<file path="src/rtl/rom_loader_if.sv">
// ---------------------------------------------------------------------------
// rom_loader_if
//   Groups the byte-stream handshake and the instruction ROM port used by
//   rom_loader.
//   slave  : the loader side (consumes the stream, drives the ROM port)
//   master : the host/ROM side (drives the stream, returns ROM read data)
//   Signals:
//     s_valid/s_ready/s_data/s_last : byte stream, high byte of each word first
//     mem_adr/mem_we/mem_din        : ROM address, write strobe, write data
//     mem_dout                      : ROM read data, combinational from mem_adr
// ---------------------------------------------------------------------------
interface rom_loader_if #(
   parameter int ADR_W = 15
);
   logic             s_valid;
   logic             s_ready;
   logic [7:0]       s_data;
   logic             s_last;
   logic [ADR_W-1:0] mem_adr;
   logic             mem_we;
   logic [15:0]      mem_din;
   logic [15:0]      mem_dout;

   modport slave (
      input  s_valid, s_data, s_last, mem_dout,
      output s_ready, mem_adr, mem_we, mem_din
   );

   modport master (
      output s_valid, s_data, s_last, mem_dout,
      input  s_ready, mem_adr, mem_we, mem_din
   );
endinterface

</file>
<file path="src/rtl/rom_loader.sv">
// ---------------------------------------------------------------------------
// rom_loader
//   Loads the instruction ROM from a byte stream and shares the ROM address
//   port between the loader and the CPU fetch path. While a load is running
//   the CPU is held in reset and sees NOP; after the load (or after a system
//   reset) the CPU stays in reset for RST_HOLD more cycles before fetching.
//   Ports:
//     clk, reset   : clock, synchronous active-high reset
//     start        : one-cycle load request, honoured only when idle
//     cpu_pc       : CPU fetch address
//     cpu_instr    : instruction to the CPU (ROM data when idle, else 0)
//     cpu_reset    : CPU reset request
//     busy         : high whenever not idle
//     done         : one-cycle pulse when a load has fully finished
//     word_count   : words written by the current/last load
//     err          : bit0 odd byte count, bit1 ROM overflow (sticky)
//     bus          : byte stream and ROM port (rom_loader_if.slave)
// ---------------------------------------------------------------------------
module rom_loader #(
   parameter int ADR_W    = 15,
   parameter int BASE_ADR = 0,
   parameter int RST_HOLD = 4
) (
   input  logic             clk,
   input  logic             reset,
   input  logic             start,
   input  logic [ADR_W-1:0] cpu_pc,
   output logic [15:0]      cpu_instr,
   output logic             cpu_reset,
   output logic             busy,
   output logic             done,
   output logic [ADR_W:0]   word_count,
   output logic [1:0]       err,
   rom_loader_if.slave      bus
);

   localparam int CNT_W = (RST_HOLD > 1) ? $clog2(RST_HOLD) : 1;

   typedef enum logic [2:0] {
      IDLE = 3'd0,
      HI   = 3'd1,
      LO   = 3'd2,
      WR   = 3'd3,
      HOLD = 3'd4
   } state_t;

   state_t           state;
   state_t           state_n;
   logic [CNT_W-1:0] cnt;
   logic [ADR_W-1:0] ptr;
   logic [7:0]       hi_byte;
   logic             last_q;
   logic             loaded;
   logic             s_ready_q;
   logic             mem_we_q;
   logic [15:0]      mem_din_q;
   logic             hs;
   logic             at_top;
   logic             hold_end;

   assign hs       = bus.s_valid & s_ready_q;
   assign at_top   = (ptr == {ADR_W{1'b1}});
   assign hold_end = (cnt == CNT_W'(RST_HOLD - 1));

   // Address/instruction mux follows the current state so the CPU sees the
   // ROM the same cycle the FSM returns to IDLE.
   assign bus.mem_adr = (state == IDLE) ? cpu_pc : ptr;
   assign cpu_instr   = (state == IDLE) ? bus.mem_dout : 16'h0000;
   assign bus.s_ready = s_ready_q;
   assign bus.mem_we  = mem_we_q;
   assign bus.mem_din = mem_din_q;

   always_comb begin
      state_n = state;
      unique case (state)
         IDLE: if (start) state_n = HI;
         HI:   if (hs) state_n = bus.s_last ? HOLD : LO;
         LO:   if (hs) state_n = WR;
         // Overflow stops the load without consuming the remaining bytes.
         WR:   state_n = (last_q || at_top) ? HOLD : HI;
         HOLD: if (hold_end) state_n = IDLE;
         default: state_n = HOLD;
      endcase
   end

   // Registered outputs are derived from the next state so they line up
   // with the state they describe.
   always_ff @(posedge clk) begin
      if (reset) begin
         state      <= HOLD;
         cnt        <= '0;
         s_ready_q  <= 1'b0;
         mem_we_q   <= 1'b0;
         mem_din_q  <= 16'h0000;
         done       <= 1'b0;
         word_count <= '0;
         err        <= 2'b00;
         cpu_reset  <= 1'b1;
         busy       <= 1'b1;
         loaded     <= 1'b0;
      end else begin
         state     <= state_n;
         s_ready_q <= (state_n == HI) || (state_n == LO);
         mem_we_q  <= (state_n == WR);
         cpu_reset <= (state_n != IDLE);
         busy      <= (state_n != IDLE);
         // done only marks the end of a real load, not the post-reset hold.
         done      <= (state == HOLD) && (state_n == IDLE) && loaded;
         cnt       <= ((state == HOLD) && (state_n == HOLD)) ? cnt + 1'b1 : '0;

         unique case (state)
            IDLE: begin
               if (start) begin
                  word_count <= '0;
                  err        <= 2'b00;
                  loaded     <= 1'b1;
               end
            end
            HI: begin
               if (hs && bus.s_last) err[0] <= 1'b1;
            end
            LO: begin
               if (hs) mem_din_q <= {hi_byte, bus.s_data};
            end
            WR: begin
               word_count <= word_count + 1'b1;
               if (!last_q && at_top) err[1] <= 1'b1;
            end
            HOLD: begin
               if (state_n == IDLE) loaded <= 1'b0;
            end
            default: ;
         endcase
      end
   end

   // Datapath registers: no reset needed, always written before use.
   always_ff @(posedge clk) begin
      unique case (state)
         IDLE: if (start) ptr <= ADR_W'(BASE_ADR);
         HI:   if (hs) hi_byte <= bus.s_data;
         LO:   if (hs) last_q <= bus.s_last;
         WR:   if (!last_q && !at_top) ptr <= ptr + 1'b1;
         default: ;
      endcase
   end

endmodule

</file>
<file path="src/flat_wrapper.sv">
// flat-port wrapper written by rule: the top's interface ports become plain ports
module rom_loader_flat 
#(
   parameter int ADR_W    = 15,
   parameter int BASE_ADR = 0,
   parameter int RST_HOLD = 4
)
  (clk, reset, start, cpu_pc, cpu_instr, cpu_reset, busy, done, word_count, err, bus_s_valid, bus_s_data, bus_s_last, bus_mem_dout, bus_s_ready, bus_mem_adr, bus_mem_we, bus_mem_din);
  rom_loader_if #(.ADR_W(ADR_W)) bus_i ();
  input  logic clk;
  input  logic reset;
  input  logic start;
  input  logic [ADR_W-1:0] cpu_pc;
  output logic [15:0] cpu_instr;
  output logic cpu_reset;
  output logic busy;
  output logic done;
  output logic [ADR_W:0] word_count;
  output logic [1:0] err;
  input wire logic [$bits(bus_i.s_valid)-1:0] bus_s_valid;
  input wire logic [$bits(bus_i.s_data)-1:0] bus_s_data;
  input wire logic [$bits(bus_i.s_last)-1:0] bus_s_last;
  input wire logic [$bits(bus_i.mem_dout)-1:0] bus_mem_dout;
  output wire logic [$bits(bus_i.s_ready)-1:0] bus_s_ready;
  output wire logic [$bits(bus_i.mem_adr)-1:0] bus_mem_adr;
  output wire logic [$bits(bus_i.mem_we)-1:0] bus_mem_we;
  output wire logic [$bits(bus_i.mem_din)-1:0] bus_mem_din;
  assign bus_i.s_valid = bus_s_valid;
  assign bus_i.s_data = bus_s_data;
  assign bus_i.s_last = bus_s_last;
  assign bus_i.mem_dout = bus_mem_dout;
  assign bus_s_ready = bus_i.s_ready;
  assign bus_mem_adr = bus_i.mem_adr;
  assign bus_mem_we = bus_i.mem_we;
  assign bus_mem_din = bus_i.mem_din;
  rom_loader #(.ADR_W(ADR_W), .BASE_ADR(BASE_ADR), .RST_HOLD(RST_HOLD)) u_core (.clk(clk), .reset(reset), .start(start), .cpu_pc(cpu_pc), .cpu_instr(cpu_instr), .cpu_reset(cpu_reset), .busy(busy), .done(done), .word_count(word_count), .err(err), .bus(bus_i));
endmodule
</file>
<file path="config.mk">
export PLATFORM = ihp-sg13g2
export DESIGN_NAME = rom_loader_flat
export DESIGN_NICKNAME = d
export VERILOG_FILES = /design/src/rtl/rom_loader_if.sv /design/src/rtl/rom_loader.sv /design/src/flat_wrapper.sv
export SDC_FILE = /design/constraint.sdc
export NUM_CORES = 1
export LEC_CHECK = 0
export BUFFER_PORTS_ARGS = -buffer_cell sg13g2_buf_2
export CAP_MARGIN = 40
export CELL_PAD_IN_SITES_DETAIL_PLACEMENT = 2
export CELL_PAD_IN_SITES_GLOBAL_PLACEMENT = 2
export CORE_ASPECT_RATIO = 0.9
export CORE_MARGIN = 20
export CORE_UTILIZATION = 34
export DETAILED_ROUTE_END_ITERATION = 6
export GPL_TIMING_DRIVEN = 0
export PLACE_DENSITY_LB_ADDON = 0.25
export SLEW_MARGIN = 10
export SYNTH_ARGS = -nofsm -noshare
export SYNTH_HDL_FRONTEND = slang
export SYNTH_SLANG_ARGS = --single-unit
</file>
<file path="constraint.sdc">
create_clock -name clk -period 1.4 [get_ports clk]
set_clock_uncertainty 0.05 [all_clocks]
set_input_delay 0.14 -clock clk [delete_from_list [all_inputs] [get_ports clk]]
set_output_delay 0.14 -clock clk [all_outputs]
set_load 0.005 [all_outputs]
</file>
== Word-level counts from Yosys, hierarchy flattened ==
Cells that the tools add are included.

* Output and inout port bits: 70
* Register bits: 68
* Bits of input ports: 44

* Bitwise operators: 2
* Add/subtract/negate cells: 3
* Mux-type cells: 22
* Equal/unequal tests: 15
* Reductions and logical operators: 24

{| class="wikitable"
|+ Operators with widths
! cell !! count
|-
| $mux 15 || 3
|-
| $mux 16 || 2
|-
| $pmux 16 s2 || 1
|-
| $pmux 15 s2 || 1
|-
| $mux 3 || 6
|-
| $add 16x1->16 const B || 1
|-
| $add 15x1->15 const B || 1
|-
| $eq 15x15->1 const B || 1
|-
| $pmux 3 s5 || 1
|-
| $eq 3x2->1 const B || 4
|-
| $reduce_and 3->1 || 4
|-
| $eq 3x1->1 const B || 2
|-
| $eq 3x3->1 const B || 2
|-
| $logic_and 1x1->1 || 6
|-
| $logic_not 3->1 || 2
|-
| $ne 2x1->1 const B || 3
|-
| $pmux 1 s2 || 3
|-
| $reduce_and 2->1 || 3
|-
| $reduce_bool 2->1 || 3
|-
| $mux 1 || 4
|-
| $ne 2x2->1 const B || 2
|-
| $reduce_bool 3->1 || 1
|-
| $add 2x1->2 const B || 1
|-
| $eq 2x2->1 const B || 1
|-
| other kinds (6) || 8
|}

== Depth between registers and ports, before layout ==
Gate-level depths: netlist of run 1.

* Depth in word-level cells: 8
* Gate-level depth with buffers: 8

== Least setup slack after synthesis of run 1 ==
No wires, ideal clock.

* Path kind: reg2reg
* From: register u_core.ptr[0]
* To: register u_core.ptr[12]
* Cell stages (with the launch flop): 8
* Required time: 1228 ps
* Arrival time: 1029 ps
* Setup slack: 199 ps
* Setup time: 122 ps
* Path through: dfrbpq_1 > buf_8 > and4_1 > buf_8 > and4_2 > nand4_1 > xor2_1 > nor2_1

* Longest elaborated chain between the ends: 5
* Elaborated cells on any way between the ends: 8
* Those cells by class: 1 x add/sub; 2 x eq/ne; 2 x mux; 3 x reduce/logical

{| class="wikitable"
|+ RTL lines
! what !! line !! source
|-
| from (decl) || rom_loader.sv:50 || <nowiki>logic [ADR_W-1:0] ptr;</nowiki>
|-
| from (signal assigned) || rom_loader.sv:140 || <nowiki>IDLE: if (start) ptr <= ADR_W'(BASE_ADR);</nowiki>
|-
| from (signal assigned) || rom_loader.sv:143 || <nowiki>WR: if (!last_q && !at_top) ptr <= ptr + 1'b1;</nowiki>
|-
| parallel branches: the longest is 5 deep, another holds $add 15x1->15 || -- ||
|}

Several ways; the timed one is not identified. The select of a mux whose other input is x is not followed.
A chain may end at the register's enable or synchronous reset.

== Final worst setup path of run 1 ==
* From: register u_core.ptr[0]
* To: register u_core.ptr[9]

The elaborated chain is that of the path after synthesis.

==> results of run 1 <==
[cells in the mapped netlist (all sizes together)]
cell type / count / area share
and2: 22 / 0.031
a221oi: 2 / 0.0045
buf: 25 / 0.039
dfrbpq: 68 / 0.51
o21ai: 26 / 0.036
nor3: 12 / 0.017
nor2b: 3 / 0.0042
tiehi: 1 / 0.0011
a21o: 1 / 0.0020
xor2: 3 / 0.0067
or2: 4 / 0.0056
nand2: 54 / 0.060
nor4: 4 / 0.010
inv: 10 / 0.0084
and4: 6 / 0.014
or3: 1 / 0.0020
nand2b: 3 / 0.0042
a22oi: 3 / 0.0050
mux2: 25 / 0.071
nand3b: 6 / 0.012
xnor2: 1 / 0.0022
and3: 4 / 0.0078
nand3: 12 / 0.017
a21oi: 49 / 0.069
nand4: 11 / 0.018
nor2: 33 / 0.038
[layer usage]
| metal | vias up | share of wire | GRT usage | wire length, um |
|---|---|---|---|---|
| Metal1 | 1874 | - | - | - |
| Metal3 | 102 | 0.37 | 0.124 | 8940 |
| Metal2 | 1987 | 0.60 | 0.234 | 14500 |
| Metal5 | - | 0.0018 | 0 | 44 |
| Metal4 | 4 | 0.027 | 0.00243 | 649 |
[what timing repair did]
action | 4_1_cts | 5_1_grt
setup buffers | 17 | 26
setup endpoints to repair | 75 | 63
endpoints found under the hold margin | 12 | 0
pin swaps | 13 | 23
hold buffers | 8 | 0
gates resized for setup | 50 | 35
[stage by stage]
stage / instances / total power (uW) / worst slack (ns) / cell area (sq um)
finish: 664 / 6370 / -0.0833 / 9900
global route: 664 / 6570 / -0.153 / 9900
CTS: 639 / 6230 / -0.0641 / 9470
detailed placement: 589 / 3670 / -0.566 / 8130
global placement: 568 / 3620 / -0.00000433 / 7980
floorplan: 456 / 3320 / 0.199 / 6970
[worst min-delay path: stages]
cell            delay (ns)
sg13g2_buf_2          0.09
sg13g2_a21oi_1        0.08
sg13g2_nor3_1         0.05
[state kept, by name, indices dropped and copies added, names as in the netlist]
register	flops
u_core.word_count	16
u_core.loaded	1
u_core.ptr	15
u_core.err	2
u_core.last_q	1
u_core.bus.s_ready	1
u_core.cpu_reset	1
u_core.state	3
u_core.cnt	2
u_core.bus.mem_we	1
u_core.hi_byte	8
u_core.done	1
u_core.bus.mem_din	16
[how the worst max path moves through the flow]
stage	from	end	slack [ns]	depth (start not counted)
2_1_floorplan	u_core.ptr[0]	u_core.ptr[12]	0.20	7
3_5_place_dp	u_core.state[2]	u_core.word_count[12]	-0.57	10
3_3_place_gp	u_core.state[2]	u_core.word_count[7]	-0.000004	7
5_1_grt	u_core.ptr[0]	u_core.ptr[9]	-0.15	10
6_report	u_core.ptr[0]	u_core.ptr[9]	-0.08	10
4_1_cts	u_core.state[2]	bus_mem_adr[11]	-0.06	8
[cell families (layout without fill, tap and decap cells)]
| group | Yosys count | in the layout | synth area share |
|---|---|---|---|
| compound gates | 81 | 81 | 0.117 |
| xor+xnor | 4 | 4 | 0.00896 |
| buf+inv | 35 | 243 | 0.0476 |
| flops | 68 | 68 | 0.514 |
| mux | 25 | 25 | 0.0706 |
| other cells | 1 | 68 | 0.00112 |
| simple gates | 175 | 175 | 0.240 |
[cell type report]
cell class	instances	area [sq um]	area share
repair buffers	183	1990	0.201
clock inverters	12	65.3	0.00660
flip-flops and latches	68	3350	0.338
tie cells	68	494	0.0499
plain buffers	21	285	0.0288
clock buffers	17	749	0.0757
multi-input cells	285	2920	0.295
inverters	10	54.4	0.00550
[power groups by stage]
stage,registers (uW),logic (uW),clock network (uW)
after floorplan,3020,305,0
after global placement,3070,548,0
after detailed placement,3070,603,0
after CTS,3050,682,2500
after global routing,3100,843,2630
final,3080,777,2520
==> tab_implementation.tex, run 1 <==
\begin{tabular}{lr}
\hline
Metric & Value \\
\hline
\multicolumn{2}{l}{\textbf{CTS}} \\
Inserted Clock Buffers & 17 \\
TritonCTS clock tree & done \\
Clock-pin slew on the worst setup and hold paths & 0.03 ns \\
Sinks on Clock Net & 68 \\
Clock root buffer & sg13g2\_buf\_8 \\
Deepest clock path buffer count & 2 \\
Count of H-tree levels built during CTS & 4 \\
Later-pin clock latency in the skew report & 0.30 ns \\
\multicolumn{2}{l}{\textbf{Critical path}} \\
R2R Path Start & u\_core.ptr[0] \\
Crit path top cell by count & sg13g2\_buf\_8 \\
Endpoint required time on the critical path & 1.50 ns \\
Critical path, cell by cell & buf\_8, and4\_1, buf\_8, nand4\_1, buf\_4, a21oi\_2, buf\_8, buf\_16, o21ai\_1, o21ai\_1 \\
Type of element launching the critical path & flip-flop \\
Depth of the worst register-to-register path & 10 \\
Slowest cell on the critical path & sg13g2\_dfrbpq\_2 \\
Critical Setup Path Class & flip-flop to flip-flop \\
Crit Path Max Fanout & 8 \\
Data arrival time of the critical path & 1.58 ns \\
Crit path max-delay family & buffers and inverters \\
Number of buffer and inverter stages on the critical path & 5 \\
R2R setup slack & -0.08 ns \\
CP max stage delay & 0.20 ns \\
Category of the worst setup path capture point & flip-flop \\
Endpoint of the lowest-slack register-to-register path & u\_core.ptr[9] \\
\multicolumn{2}{l}{\textbf{GRT}} \\
Via count of the first global-routing pass & 3938 \\
Pin count of the biggest net entering global routing & 17 \\
Antenna violations before repair & 0 \\
Total routing usage reported by global routing & 0.0867 \\
Overflow after GRT & 0 \\
Global-route wire length before repair & 30.0 mm \\
\multicolumn{2}{l}{\textbf{Pwr}} \\
Logic gate share of total power & 0.122 \\
Internal Power & 5030 uW \\
Proportion of total power due to net switching & 0.210 \\
Leakage power total & 0.572 uW \\
Clock share of power & 0.395 \\
Peak supply drop & 11200 uV \\
Power Dens Cells & 644 nW/um\^{}2 \\
Power share of the sequential group & 0.483 \\
Power dissipated by switching net loads & 1340 uW \\
\multicolumn{2}{l}{\textbf{Synthesis}} \\
Count of different cell masters after synthesis & 34 \\
Post-synthesis sequential area ratio & 0.514 \\
Area of the mapped netlist & 6480 sq um \\
Number of cells produced by synthesis & 389 \\
Warning count from the yosys run & 1 \\
Seq cells post-synth & 68 \\
Syn Area/Cell & 16.7 sq um \\
\multicolumn{2}{l}{\textbf{Place}} \\
Final weighted congestion of routability-driven global placement & 0.501 \\
Placed wire-length estimate after detailed placement & 14.3 mm \\
Count of buffers inserted at the top-level ports & 112 \\
\multicolumn{2}{l}{\textbf{Run status}} \\
Violated checks & fanout limit, setup timing \\
Outcome & finished, violations left \\
\multicolumn{2}{l}{\textbf{Drt}} \\
Number of nets with antenna violations after routing & 0 \\
Starting DRT DRC Count & 298 \\
Post-Route WL & 24.1 mm \\
Routed vias/inst & 5.97 \\
Drt first pass iters & 4 \\
Via count & 3967 \\
DRC & 0 \\
Detailed-route wire length per cell & 36.3 um \\
\multicolumn{2}{l}{\textbf{Final layout}} \\
Count of antenna diodes in the layout & 0 \\
Commonest cells after routing, fill and taps aside & sg13g2\_buf\_2, sg13g2\_tiehi, sg13g2\_dfrbpq\_1 \\
Final-layout fill cell count & 1118 \\
Final design utilization & 0.547 \\
Net total in the final layout & 698 \\
Area added between synthesis and finish & 52.8\% \\
Layout cell share with drive strength beyond 1 & 0.298 \\
Leading cell type in the layout, fill and taps excluded & sg13g2\_buf\_2 \\
\multicolumn{2}{l}{\textbf{Timing}} \\
Highest attainable clock frequency & 674 MHz \\
Worst-case headroom to the max-slew limit & 0.896 \\
Setup repair after global routing missed its margin & true \\
Total Negative Setup Slacks & -0.464 ns \\
Worst hold margin & 0.0487 ns \\
Minimum period implied by the final worst setup slack & 1.48 ns \\
Setup Viol. Count Final & 20 \\
Post-layout worst setup margin & -0.0833 ns \\
Max-fanout violation count & 1 \\
Hold violation total from the final report & 0 \\
Final max-slew violation count & 0 \\
Final cycle utilization of the critical path & 1.06 \\
Transition time of the tightest slew-check pin & 0.260 ns \\
\multicolumn{2}{l}{\textbf{Die}} \\
Chip Height & 171 um \\
Area of the placeable core & 18100 sq um \\
Number of well-tap cells placed & 0 \\
Starting density of the core & 0.358 \\
Row count & 33 \\
Floorplan die area & 31700 sq um \\
X dimension of the die & 186 um \\
Num ports & 114 \\
\multicolumn{2}{l}{\textbf{Min path}} \\
Class of the most critical hold timing path & primary input to flip-flop \\
Hold Crit Start & bus\_s\_last \\
Cell depth of the worst hold path & 3 \\
Hold worst-path end & u\_core.err[0] \\
\multicolumn{2}{l}{\textbf{Job}} \\
Max cap viols & 0 \\
\hline
\end{tabular}
No activity file was read; power rests on OpenSTA's default activity.
==> inputs of run 2 (changes only) <==
--- a/config.mk
+++ b/config.mk
@@ -11,7 +11,7 @@
 export CELL_PAD_IN_SITES_GLOBAL_PLACEMENT = 2
 export CORE_ASPECT_RATIO = 0.9
 export CORE_MARGIN = 20
-export CORE_UTILIZATION = 34
+export CORE_UTILIZATION = 36
 export DETAILED_ROUTE_END_ITERATION = 6
 export GPL_TIMING_DRIVEN = 0
 export PLACE_DENSITY_LB_ADDON = 0.25
==> constraint.sdc (replaced) <==
create_clock -name clk -period 1.8 [get_ports clk]
set_clock_uncertainty 0.05 [all_clocks]
set_input_delay 0.18 -clock clk [delete_from_list [all_inputs] [get_ports clk]]
set_output_delay 0.18 -clock clk [all_outputs]
set_load 0.005 [all_outputs]
==> run 2 against run 1 <==
The run ends with fanout limit unresolved. Global-route usage is 0.093 points lower. First-iteration DRC count shrank 54%. Count of clock-buffer cells in the layout unchanged. Critical path depth is 1 lower. Setup slack better by 0.18 ns. Critical endpoint is now cpu_instr[5]. Largest power group unchanged. Highest routed layer is now Metal4.
==> tab_implementation.tex, run 2 (synthesis results as in run 1) <==
\begin{tabular}{lr}
\hline
Metric & Value \\
\hline
\multicolumn{2}{l}{\textbf{Job}} \\
Max cap viols & 0 (unchanged) \\
\multicolumn{2}{l}{\textbf{Timing}} \\
Worst-case headroom to the max-slew limit & 0.872 (-0.0237) \\
Post-layout worst setup margin & 0.0969 ns (+0.180 ns) \\
Minimum period implied by the final worst setup slack & 1.70 ns \\
Total Negative Setup Slacks & 0 ns (+0.464 ns) \\
Final max-slew violation count & 0 (unchanged) \\
Highest attainable clock frequency & 587 MHz \\
Transition time of the tightest slew-check pin & 0.320 ns (+0.0595 ns) \\
Setup Viol. Count Final & 0 (-100\%) \\
Worst hold margin & 0.0177 ns (-0.0310 ns) \\
Max-fanout violation count & 1 (unchanged) \\
Setup repair after global routing missed its margin & false \\
Final cycle utilization of the critical path & 0.946 \\
Hold violation total from the final report & 0 (unchanged) \\
\multicolumn{2}{l}{\textbf{CTS}} \\
Count of H-tree levels built during CTS & 4 (unchanged) \\
Sinks on Clock Net & 68 (unchanged) \\
Later-pin clock latency in the skew report & 0.29 ns (about the same) \\
Clock-pin slew on the worst setup and hold paths & 0.03 ns (about the same) \\
CTS hold repair buffers & 0 (-8) \\
TritonCTS clock tree & done \\
Inserted Clock Buffers & 17 (unchanged) \\
Deepest clock path buffer count & 2 (unchanged) \\
Clock root buffer & sg13g2\_buf\_8 \\
\multicolumn{2}{l}{\textbf{Critical path}} \\
Critical path, cell by cell & buf\_4, buf\_2, nor3\_2, buf\_2, buf\_1, buf\_1, buf\_2, and2\_1, buf\_2 \\
Crit Path Max Fanout & 8 (unchanged) \\
Crit path top cell by count & sg13g2\_buf\_2 \\
Category of the worst setup path capture point & output pin \\
Crit path max-delay family & buffers and inverters \\
Slowest cell on the critical path & sg13g2\_dfrbpq\_1 \\
Number of buffer and inverter stages on the critical path & 7 (+2) \\
Type of element launching the critical path & flip-flop \\
Data arrival time of the critical path & 1.47 ns (-0.11 ns) \\
Endpoint required time on the critical path & 1.57 ns (+0.07 ns) \\
CP max stage delay & 0.18 ns (-0.02 ns) \\
Critical Setup Path Class & flip-flop to output pin \\
R2R setup slack & 0.17 ns (+0.25 ns) \\
\multicolumn{2}{l}{\textbf{Drt}} \\
Post-Route WL & 19.2 mm (-20\%) \\
Drt first pass iters & 5 (+1) \\
Routed vias/inst & 5.55 (-7.0\%) \\
Number of nets with antenna violations after routing & 0 (unchanged) \\
DRC & 0 (unchanged) \\
Detailed-route wire length per cell & 30.8 um (-15\%) \\
Via count & 3471 (-13\%) \\
Starting DRT DRC Count & 138 (-54\%) \\
\multicolumn{2}{l}{\textbf{GRT}} \\
Via count of the first global-routing pass & 3831 (-2.7\%) \\
Global-route wire length before repair & 29.1 mm (-3.0\%) \\
Pin count of the biggest net entering global routing & 17 (unchanged) \\
Overflow after GRT & 0 (unchanged) \\
Total routing usage reported by global routing & 0.0858 (-0.000935) \\
Antenna violations before repair & 0 (unchanged) \\
\multicolumn{2}{l}{\textbf{Final layout}} \\
Layout cell share with drive strength beyond 1 & 0.248 (-0.0502) \\
Final-layout fill cell count & 1083 (-3.1\%) \\
Leading cell type in the layout, fill and taps excluded & sg13g2\_buf\_2 \\
Final design utilization & 0.531 (-0.0170) \\
Count of antenna diodes in the layout & 0 (unchanged) \\
Area of all placed cells without fillers & 9060 sq um (-8.5\%) \\
Commonest cells after routing, fill and taps aside & sg13g2\_buf\_2, sg13g2\_dfrbpq\_1, sg13g2\_tiehi \\
Net total in the final layout & 659 (-5.6\%) \\
Area added between synthesis and finish & 39.8\% \\
\multicolumn{2}{l}{\textbf{Run status}} \\
Outcome & finished, violations left \\
Violated checks & fanout limit \\
\multicolumn{2}{l}{\textbf{Place}} \\
Count of buffers inserted at the top-level ports & 112 (unchanged) \\
Final weighted congestion of routability-driven global placement & 0.515 (+2.6\%) \\
Pre-CTS worst setup slack & -0.188 ns (+0.378 ns) \\
Placed wire-length estimate after detailed placement & 14.3 mm (about the same) \\
Placement Cell Area & 8130 sq um (unchanged) \\
\multicolumn{2}{l}{\textbf{Die}} \\
Starting density of the core & 0.380 (+0.0213) \\
Num ports & 114 (unchanged) \\
Chip Height & 167 um (-2.2\%) \\
Row count & 32 (-3.0\%) \\
X dimension of the die & 181 um (-2.2\%) \\
Number of well-tap cells placed & 0 (unchanged) \\
Area of the placeable core & 17100 sq um (-5.6\%) \\
Floorplan die area & 30300 sq um (-4.3\%) \\
\multicolumn{2}{l}{\textbf{Pwr}} \\
Peak supply drop & 8840 uV (-21\%) \\
Power Dens Cells & 530 nW/um\^{}2 (-18\%) \\
Leakage power total & 0.546 uW (-4.6\%) \\
\multicolumn{2}{l}{\textbf{Min path}} \\
Class of the most critical hold timing path & primary input to flip-flop \\
\hline
\end{tabular}
==> run 2: final timing paths <==
kind | from | end | cells past startpoint
hold / removal | bus_s_data[1] | u_core.bus.mem_din[1] | 3
setup / recovery | u_core.state[2] | cpu_instr[5] | 9
hold reg to reg | u_core.loaded | u_core.done | 2
setup reg to reg | u_core.ptr[0] | u_core.ptr[2] | 10
==> run 2: where the power goes <==
group	switching [uW]	total (uW)	internal, uW
sequential	128	2370	2250
combinational	236	486	250
clock	588	1940	1350
total	952	4800	3840
==> run 2: through the flow <==
stage | cells | total power (uW)
CTS | 619 | 4810
finish | 625 | 4800
global route | 625 | 4970
detailed placement | 589 | 2860
floorplan | 456 | 2590
global placement | 568 | 2810
==> run 2: worst register-to-register path: cells and delay by family (launching register included) <==
kind            cells  stage delay, ns
buf+inv             5            0.52
simple gates        2            0.41
compound gates      3            0.32
flops               1            0.18
==> run 2: metal layers <==
metal	share of wire	up-vias	routed length, um	GRT usage
Metal1	-	1799	-	-
Metal2	0.59	1627	11400	0.233
Metal3	0.39	45	7580	0.123
Metal4	0.016	0	311	0
Metal5	0	-	0	0
==> run 2: repair_timing <==
item,CTS,global route
pin swaps,0,3
setup endpoints to repair,31,28
resized for setup,8,5
hold endpoints to repair,0,0
setup buffers,1,6
gates cloned,0,0
==> run 2: cell type report <==
| type | instances | area, sq um | area share |
|---|---|---|---|
| repair buffers | 140 | 1250 | 0.138 |
| clock buffers | 17 | 749 | 0.0827 |
| inverters | 10 | 54.4 | 0.00601 |
| plain buffers | 25 | 270 | 0.0299 |
| flip-flops and latches | 68 | 3330 | 0.368 |
| clock inverters | 12 | 65.3 | 0.00721 |
| tie cells | 68 | 494 | 0.0545 |
| multi-input cells | 285 | 2840 | 0.314 |
==> inputs of run 3 (changes only) <==
--- a/config.mk
+++ b/config.mk
@@ -12,9 +12,11 @@
 export CORE_ASPECT_RATIO = 0.9
 export CORE_MARGIN = 20
 export CORE_UTILIZATION = 36
+export CTS_CLUSTER_SIZE = 7
 export DETAILED_ROUTE_END_ITERATION = 6
 export GPL_TIMING_DRIVEN = 0
 export PLACE_DENSITY_LB_ADDON = 0.25
+export RECOVER_POWER = 50
 export SLEW_MARGIN = 10
 export SYNTH_ARGS = -nofsm -noshare
 export SYNTH_HDL_FRONTEND = slang
==> run 3 against run 2 <==
The run still ends with fanout limit unresolved. Power barely moved. Fmax increased by 0.43%. Cell count is the same. Critical path depth stayed put. Design area is 0.98% lower. Critical path type unchanged. Largest power group unchanged.
==> tab_implementation.tex, run 3 (synthesis results as in run 1) <==
\begin{tabular}{lr}
\hline
Metric & Value \\
\hline
\multicolumn{2}{l}{\textbf{CTS}} \\
Clock-pin slew on the worst setup and hold paths & 0.03 ns (about the same) \\
TritonCTS clock tree & done \\
Count of H-tree levels built during CTS & 4 (unchanged) \\
Inserted Clock Buffers & 17 (unchanged) \\
Deepest clock path buffer count & 2 (unchanged) \\
Sinks on Clock Net & 68 (unchanged) \\
Clock root buffer & sg13g2\_buf\_8 \\
Later-pin clock latency in the skew report & 0.29 ns (about the same) \\
\multicolumn{2}{l}{\textbf{Die}} \\
Chip Height & 167 um (unchanged) \\
Starting density of the core & 0.380 (unchanged) \\
Floorplan die area & 30300 sq um (unchanged) \\
Number of well-tap cells placed & 0 (unchanged) \\
Num ports & 114 (unchanged) \\
X dimension of the die & 181 um (unchanged) \\
Row count & 32 (unchanged) \\
Area of the placeable core & 17100 sq um (unchanged) \\
\multicolumn{2}{l}{\textbf{Final layout}} \\
Final design utilization & 0.525 (-0.00521) \\
Number of standard cells in the final layout excluding fillers & 625 (unchanged) \\
Leading cell type in the layout, fill and taps excluded & sg13g2\_buf\_2 \\
Area added between synthesis and finish & 38.4\% \\
Layout cell share with drive strength beyond 1 & 0.178 (-0.0704) \\
Count of antenna diodes in the layout & 0 (unchanged) \\
Flip-flop and latch area & 3330 sq um (unchanged) \\
Commonest cells after routing, fill and taps aside & sg13g2\_buf\_2, sg13g2\_buf\_1, sg13g2\_dfrbpq\_1, sg13g2\_tiehi, sg13g2\_nand2\_1 \\
Final-layout fill cell count & 1108 (+2.3\%) \\
Net total in the final layout & 659 (unchanged) \\
Area occupied by multi-input gates & 2830 sq um (-0.45\%) \\
\multicolumn{2}{l}{\textbf{Pwr}} \\
Clock share of power & 0.404 (about the same) \\
Logic gate share of total power & 0.101 (about the same) \\
Peak supply drop & 9770 uV (+11\%) \\
Power share of the sequential group & 0.495 (about the same) \\
Power dissipated by switching net loads & 953 uW (+0.13\%) \\
Leakage power total & 0.545 uW (-0.12\%) \\
Proportion of total power due to net switching & 0.199 (+0.000238) \\
Power Dens Cells & 535 nW/um\^{}2 (+1.0\%) \\
Internal Power & 3840 uW (about the same) \\
\multicolumn{2}{l}{\textbf{Timing}} \\
Total Negative Setup Slacks & 0 ns (unchanged) \\
Hold violation total from the final report & 0 (unchanged) \\
Final cycle utilization of the critical path & 0.942 (-0.00408) \\
Setup Viol. Count Final & 0 (unchanged) \\
Worst-case headroom to the max-slew limit & 0.867 (-0.00547) \\
Minimum period implied by the final worst setup slack & 1.70 ns (-0.00735 ns) \\
Highest attainable clock frequency & 590 MHz (+0.43\%) \\
Transition time of the tightest slew-check pin & 0.333 ns (+0.0137 ns) \\
Post-layout worst setup margin & 0.104 ns (+0.00735 ns) \\
Final max-slew violation count & 0 (unchanged) \\
Setup repair after global routing missed its margin & false \\
Max-fanout violation count & 1 (unchanged) \\
\multicolumn{2}{l}{\textbf{Run status}} \\
Violated checks & fanout limit \\
Outcome & finished, violations left \\
\multicolumn{2}{l}{\textbf{Critical path}} \\
Crit Path Max Fanout & 8 (unchanged) \\
Data arrival time of the critical path & 1.47 ns (about the same) \\
Type of element launching the critical path & flip-flop \\
CP max stage delay & 0.18 ns (about the same) \\
Endpoint required time on the critical path & 1.57 ns (about the same) \\
Slowest cell on the critical path & sg13g2\_dfrbpq\_1 \\
R2R Path Start & u\_core.ptr[0] \\
Critical Setup Path Class & flip-flop to output pin \\
Category of the worst setup path capture point & output pin \\
Crit path top cell by count & sg13g2\_buf\_2 \\
Crit path max-delay family & buffers and inverters \\
Launch point of the critical path & u\_core.state[2] \\
Number of buffer and inverter stages on the critical path & 7 (unchanged) \\
Critical path, cell by cell & buf\_4, buf\_2, nor3\_2, buf\_2, buf\_1, buf\_1, buf\_2, and2\_1, buf\_2 \\
\multicolumn{2}{l}{\textbf{GRT}} \\
Overflow after GRT & 0 (unchanged) \\
Total routing usage reported by global routing & 0.0858 (unchanged) \\
Pin count of the biggest net entering global routing & 17 (unchanged) \\
Antenna violations before repair & 0 (unchanged) \\
Via count of the first global-routing pass & 3831 (unchanged) \\
Global-route wire length before repair & 29.1 mm (unchanged) \\
\multicolumn{2}{l}{\textbf{Place}} \\
Count of buffers inserted at the top-level ports & 112 (unchanged) \\
Placed wire-length estimate after detailed placement & 14.3 mm (unchanged) \\
Final weighted congestion of routability-driven global placement & 0.515 (unchanged) \\
Pre-CTS worst setup slack & -0.188 ns (unchanged) \\
Cell total after placement & 589 (unchanged) \\
\multicolumn{2}{l}{\textbf{Drt}} \\
Amount of wire on Metal3 after detailed routing & 7.57 mm (-0.12\%) \\
DRC & 0 (unchanged) \\
Post-Route WL & 19.2 mm (-0.36\%) \\
DR WL Metal4 & 159 um (-49\%) \\
Number of nets with antenna violations after routing & 0 (unchanged) \\
Starting DRT DRC Count & 134 (-2.9\%) \\
Via count & 3436 (-1.0\%) \\
Routed vias/inst & 5.50 (-1.0\%) \\
Drt first pass iters & 4 (-1) \\
Routed length on Metal2 & 11.4 mm (+0.81\%) \\
Detailed-route wire length per cell & 30.7 um (-0.36\%) \\
\multicolumn{2}{l}{\textbf{Job}} \\
Max cap viols & 0 (unchanged) \\
\multicolumn{2}{l}{\textbf{Min path}} \\
Hold Crit Start & bus\_s\_data[1] \\
Class of the most critical hold timing path & primary input to flip-flop \\
\hline
\end{tabular}
[run 3: timing repair]
item	4_1_cts	5_1_grt
gates resized for setup	8	5
hold buffers	0	0
pin swaps	0	3
endpoints found under the setup margin	31	28
gates cloned	0	0
setup buffers	1	6
[run 3: layout make-up]
type	instances	share of cell area
tie	68	0.0550
timing repair buffer	140	0.132
inverter	10	0.00607
multi-input combinational	285	0.315
buffer	25	0.0295
clock buffer	17	0.0836
clock inverter	12	0.00728
sequential	68	0.372
[run 3: metal layers]
metal / track usage / part of all wire
Metal5: 0 / 0
Metal4: 0 / 0.0083
Metal3: 0.123 / 0.39
Metal2: 0.233 / 0.60
[run 3: worst register-to-register path, delay by kind of cell (launching register included)]
kind | cells | stage delay (ns)
compound gates | 1 | 0.18
buf+inv | 5 | 0.53
flops | 1 | 0.18
simple gates | 4 | 0.57
[run 3: per-stage QoR]
step	hold slack [ns]	total power, uW	area (sq um)
after global placement	0.221	2810	7980
after global routing	0.00852	4970	8970
after floorplan	0.206	2590	6970
after CTS	0.00525	4810	8980
after detailed placement	0.222	2860	8130
final	0.0183	4800	8970
[run 3: worst paths after layout]
| check | end | depth (start not counted) | slack, ns |
|---|---|---|---|
| min | u_core.bus.mem_din[1] | 3 | 0.02 |
| max reg2reg | u_core.ptr[4] | 10 | 0.16 |
| min reg2reg | u_core.done | 2 | 0.24 |
| max | cpu_instr[5] | 9 | 0.10 |
[run 3: power groups by stage]
| stage | registers [uW] | logic [uW] | clock network (uW) |
|---|---|---|---|
| 2_1_floorplan | 2350 | 237 | 0 |
| 3_3_place_gp | 2390 | 427 | 0 |
| 3_5_place_dp | 2390 | 470 | 0 |
| 4_1_cts | 2370 | 484 | 1950 |
| 5_1_grt | 2390 | 547 | 2030 |
| 6_report | 2370 | 486 | 1940 |
